==> src/rtl/shift_add_multiplier.sv <==
// Sequential unsigned NxN radix-2 shift-and-add multiplier.
// Ports: clock, reset (async, active-high), start, multiplicand, multiplier
//        -> product (2N, running partial), ready (result valid).
module shift_add_multiplier #(
  parameter int N = 4
) (
  input  logic           clock,
  input  logic           reset,
  input  logic           start,
  input  logic [N-1:0]   multiplicand,
  input  logic [N-1:0]   multiplier,
  output logic [2*N-1:0] product,
  output logic           ready
);

  localparam int CW = $clog2(N + 1);

  typedef enum logic [1:0] {
    IDLE,
    BUSY,
    DONE
  } state_t;

  state_t         state_q, state_d;
  logic [2*N-1:0] prod_q, prod_d;
  logic [N-1:0]   mcand_q, mcand_d;
  logic [CW-1:0]  count_q, count_d;
  logic           ready_q, ready_d;
  logic [N:0]     sum;

  // Upper half plus gated multiplicand, with the carry bit kept.
  assign sum = {1'b0, prod_q[2*N-1:N]}
             + (prod_q[0] ? {1'b0, mcand_q} : '0);

  always_ff @(posedge clock or posedge reset) begin
    if (reset) begin
      state_q <= IDLE;
      prod_q  <= '0;
      mcand_q <= '0;
      count_q <= '0;
      ready_q <= 1'b0;
    end else begin
      state_q <= state_d;
      prod_q  <= prod_d;
      mcand_q <= mcand_d;
      count_q <= count_d;
      ready_q <= ready_d;
    end
  end

  always_comb begin
    state_d = state_q;
    prod_d  = prod_q;
    mcand_d = mcand_q;
    count_d = count_q;
    ready_d = ready_q;
    unique case (state_q)
      IDLE, DONE: begin
        if (start) begin
          prod_d  = {{N{1'b0}}, multiplier};
          mcand_d = multiplicand;
          count_d = '0;
          ready_d = 1'b0;
          state_d = BUSY;
        end
      end
      BUSY: begin
        // Shift right by one; the carry enters the MSB.
        prod_d  = {sum, prod_q[N-1:1]};
        count_d = count_q + CW'(1);
        if (count_q == CW'(N - 1)) begin
          state_d = DONE;
          ready_d = 1'b1;
        end
      end
      default: begin
        state_d = IDLE;
      end
    endcase
  end

  assign product = prod_q;
  assign ready   = ready_q;

endmodule

==> config.mk <==
export PLATFORM = ihp-sg13g2
export DESIGN_NAME = shift_add_multiplier
export DESIGN_NICKNAME = d
export VERILOG_FILES = /design/src/rtl/shift_add_multiplier.sv
export SDC_FILE = /design/constraint.sdc
export NUM_CORES = 1
export LEC_CHECK = 0
export ABC_CLOCK_PERIOD_IN_PS = 2200
export BUFFER_PORTS_ARGS = -buffer_cell sg13g2_buf_2
export CORE_UTILIZATION = 40
export DETAILED_ROUTE_END_ITERATION = 10
export GPL_TIMING_DRIVEN = 0
export SYNTH_ARGS = -nofsm -noshare
export SYNTH_HDL_FRONTEND = slang
export SYNTH_SLANG_ARGS = --single-unit
==> constraint.sdc <==
create_clock -name clock -period 2.2 [get_ports clock]
set_clock_uncertainty 0.2 [all_clocks]
set_input_delay 0.11 -clock clock [delete_from_list [all_inputs] [get_ports clock]]
set_output_delay 0.11 -clock clock [all_outputs]
set_load 0.1 [all_outputs]
==> results, run 1 <==
- STA classifies the critical path startpoint as an input pin.
- The antenna violation net count after detailed routing is 0.
- In this run the cell area of the synthesized design comes to 1790 sq um.
- The share of the Yosys chip area taken by registers is 0.493.
- The worst IR drop on VDD is 3240 uV.
- At the later pin of the worst-skew pair, clock insertion delay measures ~200 ps.
- The internal power of the cells is 1.01 mW.
- The final critical delay including setup and external delays is 1350 ps.
- The number of antenna diodes in the final layout is 0.
- The total number of H-tree levels is 2.
- After the first detailed-routing iteration, the DRC count stood at between 80 and 90.
- The slew at the pin closest to its max-slew limit is 236 ps.
- The root cell of the clock tree is sg13g2_buf_2.
- After technology mapping, the gate count stands at 99.
- The number of pins with negative max-slew slack in the final report came to 0.
- Of the total power, combinational logic draws 0.472.
- The synthesis-to-layout area growth is 23.0%.
- TritonCTS built the clock tree.
- Summed over all nets, the half-perimeter wirelength after detailed placement is 2480 microns.
- The total core area is 4260 sq um.
- After routing, the total negative slack on setup checks comes to 0 ps.
- The flow inserted 0 tap cells.
- Counting every net in the synthesized netlist gives 110.
- The run finished with clean final reports.
- The type of destination of the critical path is an asynchronous set/reset pin.
- At the end of routability-driven placement, the weighted congestion stood at around 0.48.
- In this run the core area contains 17 standard-cell rows.
- Setup violations remaining at the end of the flow were counted as 0.
- The clock network power share is 0.075.
- The clock-pin slew reported for the worst setup and hold paths after clock tree synthesis is approximately 50 ps.
- For this design the ratio of total power to cell area is about 750 nW/um^2.
- Synthesis inferred 18 register bits.
- The die covers 10400 sq um.
- The share of final-layout standard cells stronger than drive strength 1 is 0.252.
- Summed over all nets, the switching power comes to between 0.6 and 0.7 mW.
- The cell type group with the largest total delay on the critical path is buffers and inverters.
- The vias per cell is 5.97.
- The critical path in this run is classified as input pin to asynchronous set/reset pin.
- The height of the die is 102 microns.
- The average wire per standard cell is 23.7 microns.
- Measured on the finished design, the core utilization comes to 0.517.
- The post-route DRC violation count is 0.
- During I/O placement, the number of pins put on the boundary was 20.
- The buffer count from post-CTS setup fixing is 0.
- Headroom to the max-slew limit came out at 0.906.
- The first detailed-routing pass took 4 iterations.
- For this run, the number of Yosys warnings is 1.
- For this run the aggregate overflow at the end of global routing stands at 0.
- Max-cap violations in this run came to 0.
- In this run the deepest clock path goes through 2 buffers.
- Dividing the final minimum period by the clock period gives 0.615.
- Counting stages on the worst path, the most repeated cell is sg13g2_buf_1.
- The count of buffers inserted at the top-level ports is 19.
- The final layout contains 150 nets.
- The via count of the first global-routing pass is 877.
- The clock drives 18 sinks.
- The fill cell instance count of the final layout is 243.
- Along the worst path, the maximum fanout reaches 8.
- The initial antenna violation count is 0.
- After synthesis, the mean cell area works out to 18.1 sq um.
- Of the total power, the share spent switching nets is 0.384.
- Static timing analysis puts the maximum clock frequency at 739 MHz.
- Setup repair after global routing left no endpoint under its margin.
- The critical path buffer and inverter count is 5.
- The count of cell types in the netlist is 26.
- After detailed routing, the total wire length is 3300 microns.
- Across every metal layer, demand over resource in global routing totals 0.0476.
- STA puts the critical path data required time at approximately 2000 ps.
- Walking the worst path, the cells encountered are dlygate4sd3_1 > buf_2 > inv_1 > buf_1 > buf_1.
- For this configuration, the core starts out at a cell density of 0.420.
- On the worst path, the slowest cell contributes a delay of ~360 ps.
- The number of CTS-inserted buffers is 5.
- The die span in x is 102 microns.
- The portion of total power attributed to sequential cells is 0.452.
- The standard cell with the maximum stage delay on the critical path is sg13g2_dlygate4sd3_1.
- The leakage power total is 143 nW.
- The largest net degree at the start of global routing is 9.
- The first global-routing pass estimated 5430 microns of wire.
- The via count of the routed design is 830.
- Across all hold checks on the routed design, the worst slack comes to approximately 37 ps.
- The min-delay analysis places its worst path in the category input pin to flop.
- The arrival time reported for the critical path endpoint is about 1200 ps.
- The number of max-fanout violations in the final report is 0.
- The hold violation total from the final report is 0.
[Yosys cell counts, drive strengths merged]
library cell / number / area, sq um
dfrbpq: 18 / 882
nand2: 15 / 109
mux2: 11 / 210
o21ai: 6 / 54.4
and2: 5 / 45.4
nand3: 5 / 45.4
nand4: 5 / 54.4
nand2b: 4 / 41.7
nor2: 4 / 29.0
a21o: 3 / 38.1
buf: 3 / 56.2
nor2b: 3 / 30.8
a21oi: 2 / 18.1
a221oi: 2 / 29.0
inv: 2 / 10.9
nand3b: 2 / 25.4
or2: 2 / 18.1
xnor2: 2 / 29.0
xor2: 2 / 29.0
a22oi: 1 / 10.8
and3: 1 / 12.7
nor3: 1 / 9.07
[sequential cells by signal, summed over array words and instances (netlist names)]
signal / cells
ready: 1
count_q: 3
product: 8
mcand_q: 4
state_q: 2
[per-stage QoR]
stage	power, mW	instances	instance area, sq um	setup slack [ps]
CTS	1.65	137	2170	832
floorplan	1.36	99	1790	830
finish	1.64	139	2200	848
global route	1.74	139	2200	785
global placement	1.49	118	1960	1080
detailed placement	1.52	123	2000	1020
[layout by cell type, fill, tap and decap left out, types with 3 or more instances in the layout]
cell type             synthesis  routed
sg13g2_a21o_1                 3       3
sg13g2_and2_1                 5       5
sg13g2_buf_1                  0       5
sg13g2_buf_2                  1      25
sg13g2_dfrbpq_1              18      18
sg13g2_dlygate4sd3_1          0       9
sg13g2_inv_1                  2       4
sg13g2_mux2_1                 5       5
sg13g2_mux2_2                 6       6
sg13g2_nand2_1               15      15
sg13g2_nand2b_1               3       3
sg13g2_nand3_1                5       5
sg13g2_nand4_1                5       5
sg13g2_nor2_1                 4       4
sg13g2_o21ai_1                6       6
[layout make-up]
class	count	area, sq um	area share
multi-input cells	76	840	0.382
clock buffers	5	45.4	0.0206
repair buffers	33	356	0.162
plain buffers	3	56.2	0.0256
clock inverters	2	10.9	0.00495
inverters	2	10.9	0.00495
flip-flops and latches	18	882	0.401
[metal layers]
metal   vias to the layer above  wire (microns)  track usage
Metal1                      441               -            -
Metal2                      371            1890        0.129
Metal3                       18            1340       0.0685
Metal4                        0              71      0.00140
Metal5                        -               0            0
[timing repair]
| action | in CTS | in global routing |
|---|---|---|
| gates resized for setup | 0 | 0 |
| hold endpoints to repair | 8 | 2 |
| hold buffers | 7 | 2 |
[logic make-up (layout without fill, tap and decap cells)]
kind of cell    Yosys count  in the layout  synth area share
xor+xnor                  4              4            0.0325
buf+inv                   5             45            0.0375
flops                    18             18             0.493
simple gates             47             47             0.235
compound gates           14             14            0.0842
mux                      11             11             0.118
[path summary, 6_finish.rpt]
| path | cells after the start | startpoint | slack, ps | endpoint |
|---|---|---|---|---|
| worst min-delay path | 4 | multiplier[3] | 40 | product[3] |
| worst max register to register | 4 | product[5] | 1020 | product[7] |
| worst min register to register | 2 | ready | 100 | ready |
| max in group clock | 6 | start | 950 | mcand_q[3] |
| min in group asynchronous | 3 | reset | 370 | product[6] |
| worst max-delay path | 5 | reset | 850 | product[3] |
[power groups by stage]
stage | Sequential [mW] | Clock [mW] | Combinational [mW]
2_1_floorplan | 0.957 | 0 | 0.401
3_5_place_dp | 0.752 | 0 | 0.764
4_1_cts | 0.744 | 0.127 | 0.778
6_report | 0.742 | 0.123 | 0.775
3_3_place_gp | 0.743 | 0 | 0.743
5_1_grt | 0.761 | 0.142 | 0.839
[worst min-delay path, cell delays in order]
cell,delay (ps)
sg13g2_buf_2,60
sg13g2_mux2_2,120
sg13g2_nand2_1,50
sg13g2_o21ai_1,50
(Power assumes the default switching activity.)
==> run 2: changes to the inputs <==
--- a/config.mk
+++ b/config.mk
@@ -5,7 +5,7 @@
 export SDC_FILE = /design/constraint.sdc
 export NUM_CORES = 1
 export LEC_CHECK = 0
-export ABC_CLOCK_PERIOD_IN_PS = 2200
+export ABC_CLOCK_PERIOD_IN_PS = 1300
 export BUFFER_PORTS_ARGS = -buffer_cell sg13g2_buf_2
 export CORE_UTILIZATION = 40
 export DETAILED_ROUTE_END_ITERATION = 10
==> constraint.sdc (replaced) <==
create_clock -name clock -period 1.3 [get_ports clock]
set_clock_uncertainty 0.2 [all_clocks]
set_input_delay 0.065 -clock clock [delete_from_list [all_inputs] [get_ports clock]]
set_output_delay 0.065 -clock clock [all_outputs]
set_load 0.1 [all_outputs]
==> run 2 against run 1 <==
  * Final area increased by 1.2%
  * Routed wire length decreased by 1.5%
  * Non-clock buffer count increased by 1
  * Register-to-register slack got worse by 910 ps
  * Setup slack got worse by 760 ps
  * Power increased by 70%
  * Critical endpoint is now mcand_q[1]
==> results, run 2 (same netlist as run 1, synthesis figures left out) <==
- The hold violation total from the final report is 0.
- The worst slew margin relative to its limit is 0.903.
- The power per unit of standard cell area is 1250 nW/um^2.
- In this run the most critical hold path is launched from count_q[2].
- The worst min-delay path endpoint is count_q[2].
- The number of antenna cells inserted is 0.
- Row generation in the floorplan step produced 17 rows.
- The flip-flop count of the largest register after layout is 8.
- The cell type group with the largest total delay on the critical path is buffers and inverters.
- The number of pins with negative max-slew slack in the final report is 0.
- The most common cell after layout, fill and taps aside is sg13g2_buf_2.
- The tool flagged a number of max-cap violations equal to 0.
- The standard cell with the maximum stage delay on the critical path is sg13g2_dlygate4sd3_1.
- The via count of the first global-routing pass is 885.
- The net total in the final layout is 151.
- The source-to-sink clock delay at the later pin of the worst-skew pair is 200 ps.
- The classification of the worst-slack hold path is flop to flop.
- The post-route DRC violation count is 0.
- The category of the worst setup path launch point is an input pin.
- The total number of H-tree levels is 2.
- At the worst endpoint, the arrival time is 1090 ps.
- After layout, the minimum clock period comes to 1210 ps.
- The HPWL after detailed placement is 2400 microns.
- After global routing the overflow that remains totals 0.
- The largest fanout on the critical path is 8.
- The flow ran to the end, and the final reports show no timing, DRC or antenna violations.
- The first global-routing pass estimated about 5400 microns of wire.
- The smallest setup slack after layout is 85.1 ps.
- The count of TritonRoute iterations in the first routing pass is 4.
- Data on the critical path is required at its endpoint by 1180 ps.
- Across all register-to-register paths, the minimum setup slack is between 100 and 150 ps.
- The startpoint-to-endpoint class of the critical path is input pin to flop.
- The violation count after the first detailed-routing iteration is 67.
- The slew at the pin closest to its max-slew limit is 243 ps.
- The count of instances resized after the clock tree is built is 0.
- The count of buffers inserted at the top-level ports is 19.
- The length of routed Metal3 wiring is 1370 microns.
- The area of the die is ~10000 sq um.
- The global placement routability congestion is 0.481.
- Setup violations remaining at the end of the flow were counted as 0.
- The reg-to-reg endpoint is product[4].
- In the layout the commonest cells are sg13g2_buf_2, sg13g2_dfrbpq_1, sg13g2_nand2_1, sg13g2_dlygate4sd3_1.
- The worst setup path is captured at a flop.
- The initial antenna violation count is 0.
- The total core area is 4260 sq um.
- Setup repair after global routing left no endpoint under its margin.
- The tree is rooted in a sg13g2_buf_2.
- The count of clock tree sinks is 18.
- For this configuration, the core starts out at a cell density of 0.420.
- The area growth from synthesis to layout is 24.5%.
- The number of max-fanout violations in the final report is 0.
- Derived from the worst setup path, the maximum achievable clock frequency is 823 MHz.
- No sink is reached through more buffers than the 2 on the longest clock path.
- The height of the die is 102 microns.
- The overall global routing resource usage is 0.0473.
- Summed over all cells, the static leakage comes to 141 nW.
- During I/O placement, the number of pins put on the boundary was 20.
- For this run, the slowest stage of the critical path takes approximately 360 ps.
- The average wire per standard cell is 23.0 microns.
- The die span in x is slightly above 100 microns.
- Measured in cells, the most critical reg-to-reg path has a length of 6.
- The hold-critical path depth is 2.
- In the final layout, the share of cells above drive strength 1 is 0.262.
- The CTS tree is done.
- The routed length on Metal2 is 1840 microns.
- The worst-case IR drop observed on VDD is between 10000 and 15000 uV.
- Counting the buffers created by CTS gives 5.
- The critical path goes through dlygate4sd3_1 > buf_2 > nand2b_2 > buf_8 > buf_1 > mux2_2.
- After clock tree synthesis, the clock-pin slew on the worst setup and hold paths is 60 ps.
- The wire length reported by the detailed router is between 3000 and 4000 microns.
- The via count of the routed design is 821.
- The antenna violation net count after detailed routing is 0.
- For this run, the share of the core covered by cells in the final layout is 0.523.
- Dividing the detail-routed via count by the number of cells gives 5.82.
- The launching point of the worst reg2reg path is state_q[1].
- The routed length on Metal4 is 33 microns.
- The critical path crosses 6 cells after its start point.
- The largest net degree at the start of global routing is 9.
- The minimum setup slack after placement is 126 ps.
- Adding up every negative setup slack in the final design gives 0 ps.
- The critical path contains buffers and inverters numbering 4 combined.
- Across the placement rows, the number of tap cells is 0.
- The part of the cycle the worst path needs is 0.935.
-- run 2: report_power, final --
part / switching (mW) / internal, mW
combinational: 0.789 / 0.528
sequential: 0.151 / 1.11
clock: 0.129 / 0.0896
-- run 2: routing by layer --
metal / up-vias / global-route usage / part of all wire
Metal5: - / 0 / 0
Metal1: 442 / - / -
Metal2: 369 / 0.124 / 0.57
Metal3: 10 / 0.0726 / 0.42
Metal4: 0 / 0 / 0.010
-- run 2: through the flow --
stage          area [sq um]  cells  hold slack (ps)  power (mW)
6_report               2230    141              118        2.80
5_1_grt                2230    141              141        2.95
3_3_place_gp           1970    118             23.1        2.52
4_1_cts                2230    141              121        2.81
2_1_floorplan          1790     99            -54.0        2.30
3_5_place_dp           2000    123             26.0        2.57
-- run 2: final cells by class --
class                      count  area (sq um)
buffer                         3          56.2
timing repair buffer          34           372
clock inverter                 2          10.9
inverter                       2          10.9
clock buffer                   6          52.6
multi-input combinational     76           840
fill                         243          2030
sequential                    18           885
-- run 2: worst max-delay path by stage --
stage | startpoint | end
CTS | start | mcand_q[1]
detailed placement | state_q[0] | mcand_q[1]
floorplan | product[0] | product[6]
global placement | mcand_q[1] | product[6]
global route | state_q[0] | mcand_q[1]
finish | start | mcand_q[1]
-- run 2: worst reg2reg max path, stage by stage, from the launching register on --
cell and delay, ps:
sg13g2_dfrbpq_1 200, sg13g2_nand2b_1 150, sg13g2_buf_2 120, sg13g2_buf_1 160, sg13g2_nor2_1 90, sg13g2_nand3_1 100
sg13g2_nand3_1 60
-- run 2: timing repair --
action                    in CTS  in global routing
setup buffers                  0                  0
hold endpoints to repair      12                  0
hold buffers                  10                  0
==> run 3: changes to the inputs <==
--- a/config.mk
+++ b/config.mk
@@ -5,7 +5,7 @@
 export SDC_FILE = /design/constraint.sdc
 export NUM_CORES = 1
 export LEC_CHECK = 0
-export ABC_CLOCK_PERIOD_IN_PS = 1300
+export ABC_CLOCK_PERIOD_IN_PS = 1400
 export BUFFER_PORTS_ARGS = -buffer_cell sg13g2_buf_2
 export CORE_UTILIZATION = 40
 export DETAILED_ROUTE_END_ITERATION = 10
==> constraint.sdc (replaced) <==
create_clock -name clock -period 1.4 [get_ports clock]
set_clock_uncertainty 0.2 [all_clocks]
set_input_delay 0.07 -clock clock [delete_from_list [all_inputs] [get_ports clock]]
set_output_delay 0.07 -clock clock [all_outputs]
set_load 0.1 [all_outputs]
==> run 3 against run 2 <==
  * Setup slack improved by 1.4 ps
  * Sequential share of layout area about the same
  * Final area decreased by 0.49%
  * Worst hold slack got worse by 13 ps
  * Cell count decreased by 0.71%
  * Flip-flop and latch count unchanged
  * Register-to-register slack improved by 100 ps
  * Non-clock buffer count unchanged
==> results, run 3 (same netlist as run 1, synthesis figures left out) <==
- The flow ran to the end, and the final reports show no timing, DRC or antenna violations.
- In the layout the commonest cells are sg13g2_buf_2, sg13g2_dfrbpq_1, sg13g2_nand2_1, sg13g2_dlygate4sd3_1.
- For this configuration, the core starts out at a cell density of 0.420.
- STA classifies the critical path startpoint as an input pin.
- The average wire per standard cell is 23.3 microns.
- Dividing total power by cell area gives a power density of 1160 nW/um^2.
- In this run the worst path has a maximum fanout of 8.
- The first global-routing pass estimated ~5500 microns of wire.
- STA classifies the critical path endpoint as an asynchronous set/reset pin.
- The largest net degree at the start of global routing is 9.
- The largest incremental delay on the critical path is ~360 ps.
- The cell with the most instances on the worst path is sg13g2_buf_1.
- TritonCTS created 5 clock buffers.
- The slew at the pin closest to its max-slew limit is 234 ps.
- TritonCTS built the clock tree.
- The number of cells on the worst reg-to-reg path is 6.
- The hold violation total from the final report is 0.
- Once placement finished, the instance area stood at between 1500 and 2000 sq um.
- Clock latency on the worst-skew pair, taken at its later pin, is 190 ps.
- From left edge to right edge, the die measures 102 microns.
- The critical path runs through a total of 5 cells.
- The hold-critical path depth is 2.
- In this run the static leakage power is between 100 and 150 nW.
- The net total in the final layout is 151.
- The post-cts hold buffer count is 10.
- The clock-pin slew reported for the worst setup and hold paths after clock tree synthesis is about 50 ps.
- IR analysis of the VDD net gives a maximum drop of 5520 uV.
- In this run the critical register-to-register path is captured at product[4].
- The area of the die is around 10000 sq um.
- The worst path in the final design needs a cycle of around 1300 ps, including I/O delays and setup.
- For the worst setup path, the data arrival time is approximately 1100 ps.
- The buffer count from post-CTS setup fixing is 0.
- The cell type group with the largest total delay on the critical path is buffers and inverters.
- The maximum clock rate is 761 MHz.
- The vias per cell is 5.96.
- The number of pins with negative max-slew slack in the final report is 0.
- The count of max-cap constraint violations is 0.
- The total core area is 4260 sq um.
- The worst slew margin relative to its limit is 0.907.
- Of the available clock period, the critical path in the final layout requires 0.938.
- The root buffer cell chosen for the clock tree is sg13g2_buf_2.
- The global placement routability congestion is 0.485.
- The number of max-fanout violations in the final report is 0.
- The final setup violation count is 0.
- Of the cells placed in the final design, the portion with a size suffix greater than 1 is 0.250.
- Walking the worst path, the cells encountered are dlygate4sd3_1 > buf_2 > inv_1 > buf_1 > buf_1.
- During I/O placement, the number of pins put on the boundary was 20.
- The via count of the routed design is roughly 840.
- The register with the most flip-flops in the layout has 8 of them.
- The classification of the worst-slack hold path is flop to flop.
- The launching point of the worst reg2reg path is state_q[1].
- In this run the tool buffered the top-level ports with 19 buffer cells.
- In this run the register-to-register setup slack is 210 ps.
- After routing the design area is 2220 sq um.
- The overall global routing resource usage is 0.0480.
- The library cell used most frequently in the layout, excluding fill and tap cells, is sg13g2_buf_2.
- After global routing the overflow that remains totals 0.
- Setup repair after global routing left no endpoint under its margin.
- The floorplan step set the die height to 102 microns.
- After the first detailed-routing iteration, the DRC count stood at 106.
- The initial antenna violation count is 0.
- The startpoint of the most critical setup path is reset.
- The synthesis-to-layout area growth is 23.9%.
- For the final routed database, the setup TNS stands at 0 ps.
- The standard cell with the maximum stage delay on the critical path is sg13g2_dlygate4sd3_1.
- The via count of the first global-routing pass came to 886.
- Fill cells in the final layout number roughly 240.
- Together, buffers and inverters on the worst path number 5.
- The pre-antenna-repair detailed-routing pass consisted of 4 iterations.
- The count of instances resized after the clock tree is built is 0.
- 0 antenna diodes ended up in the layout.
- At the worst endpoint, the required time is between 1000 and 1500 ps.
- In this run the core area contains 17 standard-cell rows.
- For this block, the routed nets add up to 3260 microns of wire.
- The end point of the critical path is product[3].
- By startpoint and endpoint, the worst setup path is classified as input pin to asynchronous set/reset pin.
- The post-route DRC violation count is 0.
- The count of inserted tapcells is 0.
- The antenna violation net count after detailed routing is 0.
- The deepest clock path buffer count is 2.
- The count of clock tree sinks is 18.
- Detailed placement finished with a half-perimeter wire length of 2480 microns.
- The H-tree was split into 2 levels.
-- run 3: how the worst min path moves through the flow --
stage | start | end | slack, ps
floorplan | start | state_q[1] | -50
global placement | start | state_q[1] | 30
finish | ready | ready | 100
CTS | ready | ready | 110
detailed placement | start | state_q[1] | 30
global route | ready | ready | 130
-- run 3: tightest hold or removal path: stages (launching register included) --
cell and delay (ps):
sg13g2_dfrbpq_1 190, sg13g2_nand2_1 30, sg13g2_nand2_1 50
-- run 3: cell type report --
cell class | instances | area, sq um | share of cell area
Clock inverter | 2 | 10.9 | 0.00491
Sequential cell | 18 | 882 | 0.398
Buffer | 3 | 56.2 | 0.0254
Multi-Input combinational cell | 76 | 840 | 0.379
Inverter | 2 | 10.9 | 0.00491
Clock buffer | 5 | 45.4 | 0.0205
Timing Repair Buffer | 34 | 372 | 0.168
-- run 3: power by group --
| group | internal [mW] | switching, mW |
|---|---|---|
| clock network | 0.0753 | 0.117 |
| registers | 1.02 | 0.141 |
| logic | 0.490 | 0.734 |
| total | 1.59 | 0.992 |
-- run 3: per-stage QoR --
step	util	std cells	power, mW	hold slack (ps)	setup WS (ps)
floorplan	-	99	2.13	-49.0	29.8
CTS	0.521	140	2.60	112	72.0
finish	0.521	140	2.58	104	86.5
global route	0.521	140	2.74	126	28.5
global placement	0.461	118	2.34	28.4	275
detailed placement	0.469	123	2.38	31.3	230
-- run 3: layer usage --
layer / share of wire / wire length (microns) / vias up / track usage
Metal5: 0 / 0 / - / 0
Metal4: 0.025 / 81 / 0 / 0.00140
Metal3: 0.41 / 1350 / 19 / 0.0695
Metal2: 0.56 / 1840 / 373 / 0.130
Metal1: - / - / 443 / -
